==> src/rtl/wide_addsub_sequencer.sv <==
// wide_addsub_sequencer
// Drives an external combinational 4-bit adder slice one nibble per cycle,
// LSB first, chaining the carry, to perform a WIDTH-bit add or subtract.
// Subtraction is done as A + ~B + 1, so the final carry means "no borrow".
// The assembled result, carry-out and signed overflow are presented on a
// valid/ready output and held until the consumer takes them.
module wide_addsub_sequencer #(
  parameter int WIDTH = 16
) (
  input  logic             clk,
  input  logic             rst,
  input  logic             in_valid,
  output logic             in_ready,
  input  logic [WIDTH-1:0] in_a,
  input  logic [WIDTH-1:0] in_b,
  input  logic             in_sub,
  output logic             out_valid,
  input  logic             out_ready,
  output logic [WIDTH-1:0] out_result,
  output logic             out_cout,
  output logic             out_ovf,
  output logic [3:0]       slice_a,
  output logic [3:0]       slice_b,
  output logic             slice_cin,
  input  logic [3:0]       slice_sum,
  input  logic             slice_cout
);

  localparam int NSLICE = WIDTH / 4;
  localparam int IDXW   = (NSLICE > 1) ? $clog2(NSLICE) : 1;
  localparam logic [IDXW-1:0] LAST_IDX = IDXW'(NSLICE - 1);

  typedef enum logic [1:0] {
    IDLE,
    RUN,
    DONE
  } state_t;

  state_t            state;
  state_t            state_nx;
  logic [IDXW-1:0]   idx;
  logic              carry;
  logic [WIDTH-1:0]  a_q;
  logic [WIDTH-1:0]  beff_q;
  logic [WIDTH-1:0]  res_q;
  logic              cout_q;
  logic              ovf_q;
  logic              last_nib;
  logic [IDXW+1:0]   bitpos;

  // Two's-complement overflow: operands of equal sign giving a sum of the
  // other sign. The effective B (already inverted for subtract) is used so
  // the same rule covers both operations.
  function automatic logic signed_ovf(input logic a_msb, input logic b_msb,
                                      input logic s_msb);
    return (a_msb == b_msb) && (s_msb != a_msb);
  endfunction

  assign last_nib = (idx == LAST_IDX);
  assign bitpos   = {idx, 2'b00};

  // State register
  always_ff @(posedge clk) begin
    if (rst) state <= IDLE;
    else     state <= state_nx;
  end

  // Next-state decode, handshake flags and slice drive
  always_comb begin
    state_nx  = state;
    in_ready  = 1'b0;
    out_valid = 1'b0;
    slice_a   = 4'd0;
    slice_b   = 4'd0;
    slice_cin = 1'b0;
    case (state)
      IDLE: begin
        in_ready = 1'b1;
        if (in_valid) state_nx = RUN;
      end
      RUN: begin
        slice_a   = a_q[bitpos +: 4];
        slice_b   = beff_q[bitpos +: 4];
        slice_cin = carry;
        if (last_nib) state_nx = DONE;
      end
      DONE: begin
        out_valid = 1'b1;
        if (out_ready) state_nx = IDLE;
      end
      default: state_nx = IDLE;
    endcase
  end

  // Operand capture at the accepting edge; plain data, no reset needed
  always_ff @(posedge clk) begin
    if (!rst && state == IDLE && in_valid) begin
      a_q    <= in_a;
      beff_q <= in_sub ? ~in_b : in_b;
    end
  end

  // Nibble sequencing: collect slice sums, chain carry, capture final flags
  always_ff @(posedge clk) begin
    if (rst) begin
      idx    <= '0;
      carry  <= 1'b0;
      res_q  <= '0;
      cout_q <= 1'b0;
      ovf_q  <= 1'b0;
    end else begin
      case (state)
        IDLE: begin
          if (in_valid) begin
            carry <= in_sub;
            idx   <= '0;
            res_q <= '0;
          end
        end
        RUN: begin
          res_q[bitpos +: 4] <= slice_sum;
          carry              <= slice_cout;
          idx                <= idx + 1'b1;
          if (last_nib) begin
            cout_q <= slice_cout;
            ovf_q  <= signed_ovf(a_q[WIDTH-1], beff_q[WIDTH-1], slice_sum[3]);
          end
        end
        default: ;
      endcase
    end
  end

  assign out_result = res_q;
  assign out_cout   = cout_q;
  assign out_ovf    = ovf_q;

endmodule

==> config.mk <==
export PLATFORM = asap7
export DESIGN_NAME = wide_addsub_sequencer
export DESIGN_NICKNAME = d
export VERILOG_FILES = /design/src/rtl/wide_addsub_sequencer.sv
export SDC_FILE = /design/constraint.sdc
export NUM_CORES = 1
export LEC_CHECK = 0
export ABC_AREA = 1
export ABC_CLOCK_PERIOD_IN_PS = 330
export CORE_MARGIN = 1.2
export CORE_UTILIZATION = 57
export CORNER = WC
export DETAILED_ROUTE_END_ITERATION = 8
export DONT_BUFFER_PORTS = 1
export GPL_ROUTABILITY_DRIVEN = 0
export HOLD_SLACK_MARGIN = 8.0
export MAX_ROUTING_LAYER = M5
export PLACE_DENSITY = 0.89
export RECOVER_POWER = 100
export SYNTH_ARGS = -nofsm -noshare
export SYNTH_HDL_FRONTEND = slang
export SYNTH_SLANG_ARGS = --single-unit
==> constraint.sdc <==
# times in ps, capacitances in fF
create_clock -name clk -period 330 [get_ports clk]
set_input_delay 66 -clock clk [delete_from_list [all_inputs] [get_ports clk]]
set_output_delay 66 -clock clk [all_outputs]
set_load 1 [all_outputs]
Word-level counts from Yosys, hierarchy flattened

Index checks and enable logic that the tools add are counted.
Widths: inputs -> output; s select.

Bitwise operators: 1
Muxes and demuxes: 17
Shift-type cells: 4
Add/sub/neg operators: 2
Reduce and logical (&&, ||, !) cells: 9
Equal/unequal tests: 8

Operator list:

| cell                   | number |
|---|---|
| $mux 16                | 2 |
| $pmux 16 s2            | 1 |
| $shiftx 16x5->4        | 2 |
| $bwmux 16              | 1 |
| $not 16->16            | 1 |
| $shift 4x6->16 const A | 1 |
| $shiftx 4x6->16        | 1 |
| $mux 2                 | 4 |
| $mux 4                 | 2 |
| $ne 2x2->1 const B     | 3 |
| $neg 4->6              | 1 |
| $pmux 2 s3             | 1 |
| $eq 2x2->1 const B     | 2 |
| $mux 1                 | 4 |
| $pmux 2 s2             | 1 |
| $reduce_and 2->1       | 2 |
| $logic_and 1x1->1      | 3 |
| $reduce_and 3->1       | 1 |
| $add 2x1->2 const B    | 1 |
| $eq 2x1->1 const B     | 1 |
| $logic_not 2->1        | 1 |
| $pmux 1 s2             | 1 |
| $reduce_bool 2->1      | 1 |
| $eq 1x1->1             | 1 |
| 2 further kinds        | 2 |

Input port bits: 42
Register bits after elaboration: 55

Longest topological paths before layout

Gate-level depths: netlist of the first run.

Word-level depth: 4
Depth in mapped cells: 6
Mapped depth without buffers: 5

Worst setup path after synthesis of the first run

Ideal clock, no wire load.

Kind: register to output
Start: register idx[0]
End: output port slice_a[0]
Required time: 264.0 ps
Cell stages (with the launch flop): 7
Setup slack: -10.4 ps
Arrival: 274.4 ps
Cells stage by stage: DFFHQNx1 BUFx3 INVx1 NOR2x1 BUFx3 AOI22x1 AOI21x1

Cells in the longest elaborated chain, start to end: 2

RTL lines:

| what                   | RTL line | source |
|---|---|---|
| start, declared        | 41       | `logic [IDXW-1:0] idx;` |
| start signal, assigned | 123      | `idx <= idx + 1'b1;` |
| $shiftx 16x5->4        | 82       | `slice_a = a_q[bitpos +: 4];` |
| $mux 4                 | 76       | `case (state)` |
| end, declared          | 22       | `output logic [3:0] slice_a,` |

No other way between the ends.

Worst setup path in the final report of the first run

Start: register idx[1]
End: output port slice_b[1]

Cells in the longest elaborated chain, start to end: 2

RTL lines:

| what            | RTL line | source |
|---|---|---|
| $shiftx 16x5->4 | 83       | `slice_b = beff_q[bitpos +: 4];` |
| $mux 4          | 76       |  |
| end, declared   | 23       | `output logic [3:0] slice_b,` |

No other way between the ends.

==> results by group, run 1 <==
Worst setup path
  – Slowest cell delay on critical path: 121 ps
  – Required time reported for the critical path endpoint: 264 ps
  – CP Max Fanout: 8
  – Kind of start point of the critical path: register
  – Launching point of the worst reg2reg path: state[1]
  – Reg2reg setup slack: -52 ps
  – Cell-by-cell listing of the critical path: INVx1 > NOR2x1 > BUFx6f > AOI22x1 > AOI21x1
  – Number of cells traversed by the worst register-to-register path: 8
  – Nature of the critical path endpoint: output pin
  – Standard cell with the maximum stage delay on the critical path: DFFHQNx1
  – CP arrival: 376 ps
  – Worst R2R End: a_q[8]
  – Worst setup path start: idx[1]
  – WS Path Type: register to output pin

Detailed routing
  – Number of detailed-routing iterations run before antenna repair: 2
  – Post-route M2 wirelength: 324 um
  – Violation count after the first detailed-route iteration: 65
  – Routed wire per std cell: 2.006 um
  – M4 wire len: 89 um
  – DRC violations left: 0
  – Via Count: 3189
  – Via density per instance: 6.340
  – Detailed-route wire length: 1009 um
  – WL M3: 563 um
  – Number of nets still failing antenna checks after routing: 0

Synthesis
  – Synth Net Count: 375
  – Number of distinct library cell variants in the gate-level netlist after synthesis: 23
  – Average footprint of a synthesized cell: 0.1274 um2
  – Number of synthesized register bits: 55
  – Post-synthesis instance area: 42.43 um2
  – Gate Count Post-Synth: 333
  – Synth warn: 1
  – Sequential area share after synthesis: 37.80%

Pwr
  – VDD IR max: 2535 uV
  – Combinational group share of total power: 31.8%
  – PwrDens: 7529 mW/mm2
  – Power dissipated by switching net loads: 134.7 uW
  – Switching power as a share of total power: 31.20%
  – Post-layout power: 431.7 uW
  – Internal: 296.3 uW
  – Part of the power in registers: 46.9%
  – Leakage power of the design: 0.7026 uW
  – Power share of the clock group: 21.3%

Cells and area
  – Area occupied by multi-input gates: 23.74 um2
  – Count of filler cells inserted in the layout: 249
  – Antenna diode count: 0
  – Share of final-layout standard cells stronger than drive strength 1: 50.34%
  – Area of all sequential standard cells: 16.04 um2
  – Synth-to-layout area growth: 35.15%
  – Layout Nets: 482

Placement
  – Dpl hpwl: 565 um
  – Pre-CTS setup slack: 7.474 ps
  – Port Buf Inserts: 0

Timing
  – Final number of max-transition violations: 0
  – Unrepaired setup endpoints after global routing: true
  – Post-route setup slack: -112.5 ps
  – Final critical delay including setup and external delays: 442.5 ps
  – Number of endpoints with negative hold slack in the final report: 0
  – Timing-limited maximum frequency: 2260 MHz
  – Tcrit/Tclk final: 134.1%
  – Final Setup Violations: 63
  – Worst clock skew: 11.59 ps
  – Slew HR: 47.22%
  – Pin slew with the least headroom to its limit: 168.9 ps
  – Minimum hold slack: 19.16 ps

Hold path
  – HP Class: input pin to register
  – Worst Hold End: out_cout
  – Instance count along the most critical hold path: 4
  – Worst min-delay path startpoint: slice_cout

GRT
  – Pin count of the biggest net entering global routing: 25
  – Gr usage total: 10.96%
  – Final global-route overflow total: 0
  – M3 routing resource usage after global routing: 17.92%
  – Most utilized layer in the global route result: M3
  – M2 Track Usage GR: 17.50%
  – Wire length of the first global-routing pass: 1328 um
  – Via count of the first global-routing pass: 2781
  – Fraction of M4 tracks used by global routing: 3.301%

Clocking
  – Clock latency on the worst-skew pair: 91 ps
  – Clock net sink count: 55
  – H-tree Lvls: 2
  – Cell at the root of the clock tree: BUFx2
  – Clock tree from TritonCTS: done
  – Maximum root-to-sink buffer count: 2
  – Clock input transition at the sequential cells of the worst setup and hold paths: 85 ps
  – Clock buffer count from CTS: 5

Floorplan
  – CORE AREA: 71.41 um2
  – Initial Utilization: 59.41%
  – Horizontal extent of the die: 11.03 um
  – Number of cell rows: 31
  – I/O Pins: 71
  – Die area: 121.6 um2
  – Die Ht: 11.03 um

Job
  – Maxcap violations: 0

Run status
  – Violations in the final reports: setup timing
  – Run status: complete, but fails checks
repair_timing:
action                     in CTS  in global routing
hold endpoints to repair       44                 13
hold buffers                   54                 13
setup endpoints to repair      18                 64
pin swaps                      12                 17
resized for setup              24                 67
setup buffers                  13                 15
cloned                          2                  5
metal layers:
metal | vias to the layer above | part of all wire (%)
M4 | 37 | 8.8
M6 | 0 | 0
M3 | 188 | 56
M7 | - | 0
M1 | 1257 | -
M5 | 0 | 3.3
M2 | 1707 | 32
critical path: cells and delay by family (launching register included):
| family | cells | cell delay (ps) |
|---|---|---|
| compound gates | 2 | 51 |
| buf+inv | 2 | 80 |
| flops | 1 | 121 |
| simple gates | 1 | 31 |
power by group through the flow:
| stage | registers [uW] | logic, uW | clock network [uW] |
|---|---|---|---|
| after floorplan | 201 | 88.5 | 0 |
| after global placement | 203 | 91.8 | 0 |
| after detailed placement | 204 | 93.2 | 0 |
| after CTS | 197 | 112 | 91.0 |
| after global routing | 204 | 143 | 97.0 |
| final | 203 | 137 | 91.9 |
kinds of logic after synthesis:
family / share of synthesized area (%)
AO/OA/AOI/OAI: 28.08
buffers and inverters: 11.07
AND/OR/NAND/NOR: 17.01
flip-flops: 37.80
XOR/XNOR: 6.048
per-stage QoR:
step                      TNS [ps]  area [um2]  utilization (%)  instances
final                        -2765       57.34            80.30        503
after global routing         -3504       57.34            80.30        503
after CTS                    -1801       51.47            72.07        472
after detailed placement         0       44.37            62.13        395
after global placement           0       44.37            62.13        395
after floorplan                  0       42.52                -        333
worst max path at each step:
| stage | to | slack [ps] | depth (start not counted) |
|---|---|---|---|
| floorplan | slice_a[0] | 5 | 6 |
| global placement | carry | 13 | 6 |
| detailed placement | out_result[3] | 7 | 4 |
| CTS | slice_b[3] | -97 | 5 |
| global route | slice_b[1] | -130 | 5 |
| finish | slice_b[1] | -112 | 5 |
cell usage in the layout (no fill, tap or decap), types with 4 or more instances in the layout:
cell type	count
BUFx2	88
INVx1	57
DFFHQNx1	55
NAND2x2	33
OA21x2	31
AOI21x1	29
BUFx6f	27
OAI21x1	24
NAND2x1	21
AOI22x1	17
XOR2x2	12
NOR2x1	7
BUFx3	6
AND3x1	5
BUFx12f	5
XNOR2x2	4
state kept, by name (all words and copies together) (netlist names):
register    count
a_q            16
beff_q         16
out_result     16
idx             2
state           2
carry           1
out_cout        1
out_ovf         1
layout make-up:
type | instances | share of cell area (%)
Timing Repair Buffer | 121 | 20.62
Inverter | 61 | 4.780
Clock buffer | 6 | 1.398
Multi-Input combinational cell | 196 | 41.39
Tap cell | 62 | 3.153
Sequential cell | 55 | 27.97
Clock inverter | 2 | 0.6865
synth_stat cells (all sizes together):
library cell	number	area, um2
NOR2	10	0.9331
BUF	21	1.997
INV	61	2.697
AO21	1	0.08748
OAI21	24	2.799
AND2	5	0.4957
OR2	1	0.08748
AOI21	29	3.383
NAND3	3	0.4811
DFFHQN	55	16.04
AOI22	17	2.479
NAND2	54	4.782
OA21	31	3.164
XOR2	12	1.925
AND3	5	0.4374
XNOR2	4	0.6415
Power figures use the tool's default switching activity.
==> run 2, diff against run 1 <==
==> constraint.sdc (replaced) <==
# times in ps, capacitances in fF
create_clock -name clk -period 330 [get_ports clk]
set_input_delay 49.5 -clock clk [delete_from_list [all_inputs] [get_ports clk]]
set_output_delay 49.5 -clock clk [all_outputs]
set_load 1 [all_outputs]
==> results by group, run 2 (same netlist as run 1, synthesis figures left out) <==
GRT
  – M3 routing resource usage after global routing: 20.19%
  – Gr usage total: 11.40%
  – Final global-route overflow total: 0
  – Wire length of the first global-routing pass: 1395 um
  – M2 Track Usage GR: 16.47%
  – Pin count of the biggest net entering global routing: 22
  – Via count of the first global-routing pass: 2998
  – Most utilized layer in the global route result: M3
  – Fraction of M4 tracks used by global routing: 3.627%

Cells and area
  – Post-route non-filler standard cell count: 521
  – Share of final-layout standard cells stronger than drive strength 1: 51.63%
  – Count of filler cells inserted in the layout: 240
  – Antenna diode count: 0
  – Leading cell types in the layout, fill and taps excluded: 100 x BUFx2, 58 x INVx1, 55 x DFFHQNx1
  – Commonest non-fill, non-tap cell in the layout: BUFx2
  – Post-layout utilization of the core: 82.09%
  – Layout Nets: 500
  – Synth-to-layout area growth: 38.18%
  – Post-route cell area: 58.63 um2

Timing
  – Final critical delay including setup and external delays: 404.4 ps
  – Minimum hold slack: 11.08 ps
  – Final Setup Violations: 50
  – Pin slew with the least headroom to its limit: 163.3 ps
  – Number of endpoints with negative hold slack in the final report: 0
  – Final number of max-transition violations: 0
  – Unrepaired setup endpoints after global routing: true
  – Post-route setup slack: -74.42 ps
  – Timing-limited maximum frequency: 2473 MHz
  – Slew HR: 48.96%
  – Tcrit/Tclk final: 122.6%
  – Worst clock skew: 10.33 ps

Placement
  – Total placed instance area: 44.26 um2
  – Pre-CTS setup slack: 8.819 ps
  – Placed Cells incl. Taps: 396
  – Port Buf Inserts: 0
  – Dpl hpwl: 568.5 um

Worst setup path
  – Slowest cell delay on critical path: 114 ps
  – Standard cell with the maximum stage delay on the critical path: DFFHQNx1
  – Largest delay share family, worst path: flip-flops
  – Required time reported for the critical path endpoint: 281 ps
  – Critical path buffers and inverters: 1
  – Kind of start point of the critical path: register
  – Nature of the critical path endpoint: output pin
  – WS Path Type: register to output pin
  – CP Max Fanout: 12
  – Cell-by-cell listing of the critical path: BUFx2 > AND2x6 > AOI22x1 > AOI21x1
  – CP arrival: 355 ps

Floorplan
  – Die area: 121.6 um2
  – Number of cell rows: 31
  – Initial Utilization: 59.41%
  – Die Ht: 11.03 um
  – Horizontal extent of the die: 11.03 um
  – CORE AREA: 71.41 um2
  – I/O Pins: 71

Pwr
  – PwrDens: 6955 mW/mm2
  – Leakage power of the design: 0.7363 uW
  – VDD IR max: 2585 uV

Clocking
  – Maximum root-to-sink buffer count: 2
  – Cell at the root of the clock tree: BUFx2
  – Clock buffer count from CTS: 5
  – H-tree Lvls: 2
  – Clock input transition at the sequential cells of the worst setup and hold paths: 76 ps
  – Clock net sink count: 55
  – Clock latency on the worst-skew pair: 90 ps
  – Clock tree from TritonCTS: done

Detailed routing
  – Post-route M2 wirelength: 329 um
  – Number of nets still failing antenna checks after routing: 0
  – DRC violations left: 0
  – Via density per instance: 6.226
  – Via Count: 3244
  – Detailed-route wire length: 1055 um
  – Routed wire per std cell: 2.025 um
  – Number of detailed-routing iterations run before antenna repair: 3
  – M4 wire len: 96 um
  – Violation count after the first detailed-route iteration: 72
  – WL M3: 587 um

Run status
  – Violations in the final reports: setup timing
  – Run status: complete, but fails checks

Hold path
  – HP Class: input pin to register

Job
  – Maxcap violations: 0
==> run 2: changes by cell type in the layout (fill, tap and decap cells not counted), sizes merged <==
cell,delta
CKINVDC,-1
NOR2,+1
INV,+1
BUF,+17
==> run 2: through the flow <==
step	total power, uW	setup TNS, ps
finish	407.7	-1256
global route	418.1	-1750
CTS	373.8	-609.0
detailed placement	296.2	0
global placement	294.5	0
floorplan	289.4	0
==> run 2: report_power, final <==
| group | internal (uW) | switching, uW | leakage, uW | total [uW] |
|---|---|---|---|---|
| Combinational | 74.3 | 65.9 | 0.566 | 141 |
| Clock | 16.9 | 49.1 | 0.00778 | 66.0 |
| Sequential | 184 | 16.7 | 0.162 | 201 |
| Total | 275 | 132 | 0.736 | 408 |
==> run 2: timing repair <==
item / 4_1_cts / 5_1_grt
setup buffers: 10 / 23
resized for setup: 26 / 92
hold buffers: 66 / 12
hold endpoints to repair: 55 / 12
pin swaps: 14 / 12
cloned: 1 / 7
setup endpoints to repair: 12 / 63
==> run 2: path summary, 6_finish.rpt <==
path | from | to | slack, ps | cells after the start
hold reg to reg | out_result[15] | out_result[15] | 77 | 1
setup reg to reg | state[1] | a_q[3] | -29 | 8
hold / removal | slice_sum[3] | out_result[7] | 11 | 3
setup / recovery | idx[0] | slice_b[3] | -74 | 4
==> run 2: metal layers <==
metal,part of all wire (%),vias up
M1,-,1294
M4,9.1,38
M2,31,1706
M5,4.0,0
M3,56,206
M7,0,-
M6,0,0
==> run 2: final cells by class <==
type                    count  area, um2  share of cell area (%)
multi-input cells         197      23.97                   40.89
well taps                  62      1.808                   3.084
repair buffers            138      13.46                   22.95
flip-flops and latches     55      16.04                   27.36
clock buffers               6     0.4374                  0.7461
inverters                  61      2.770                   4.725
clock inverters             2     0.1458                  0.2487
==> run 2: worst reg2reg max path: stages (launching register included) <==
cell      delay (ps)
DFFHQNx1         100
BUFx3             39
AND2x4            33
NAND2x2           27
BUFx6f            38
BUFx6f            26
BUFx6f            21
BUFx6f            23
OA21x2            32
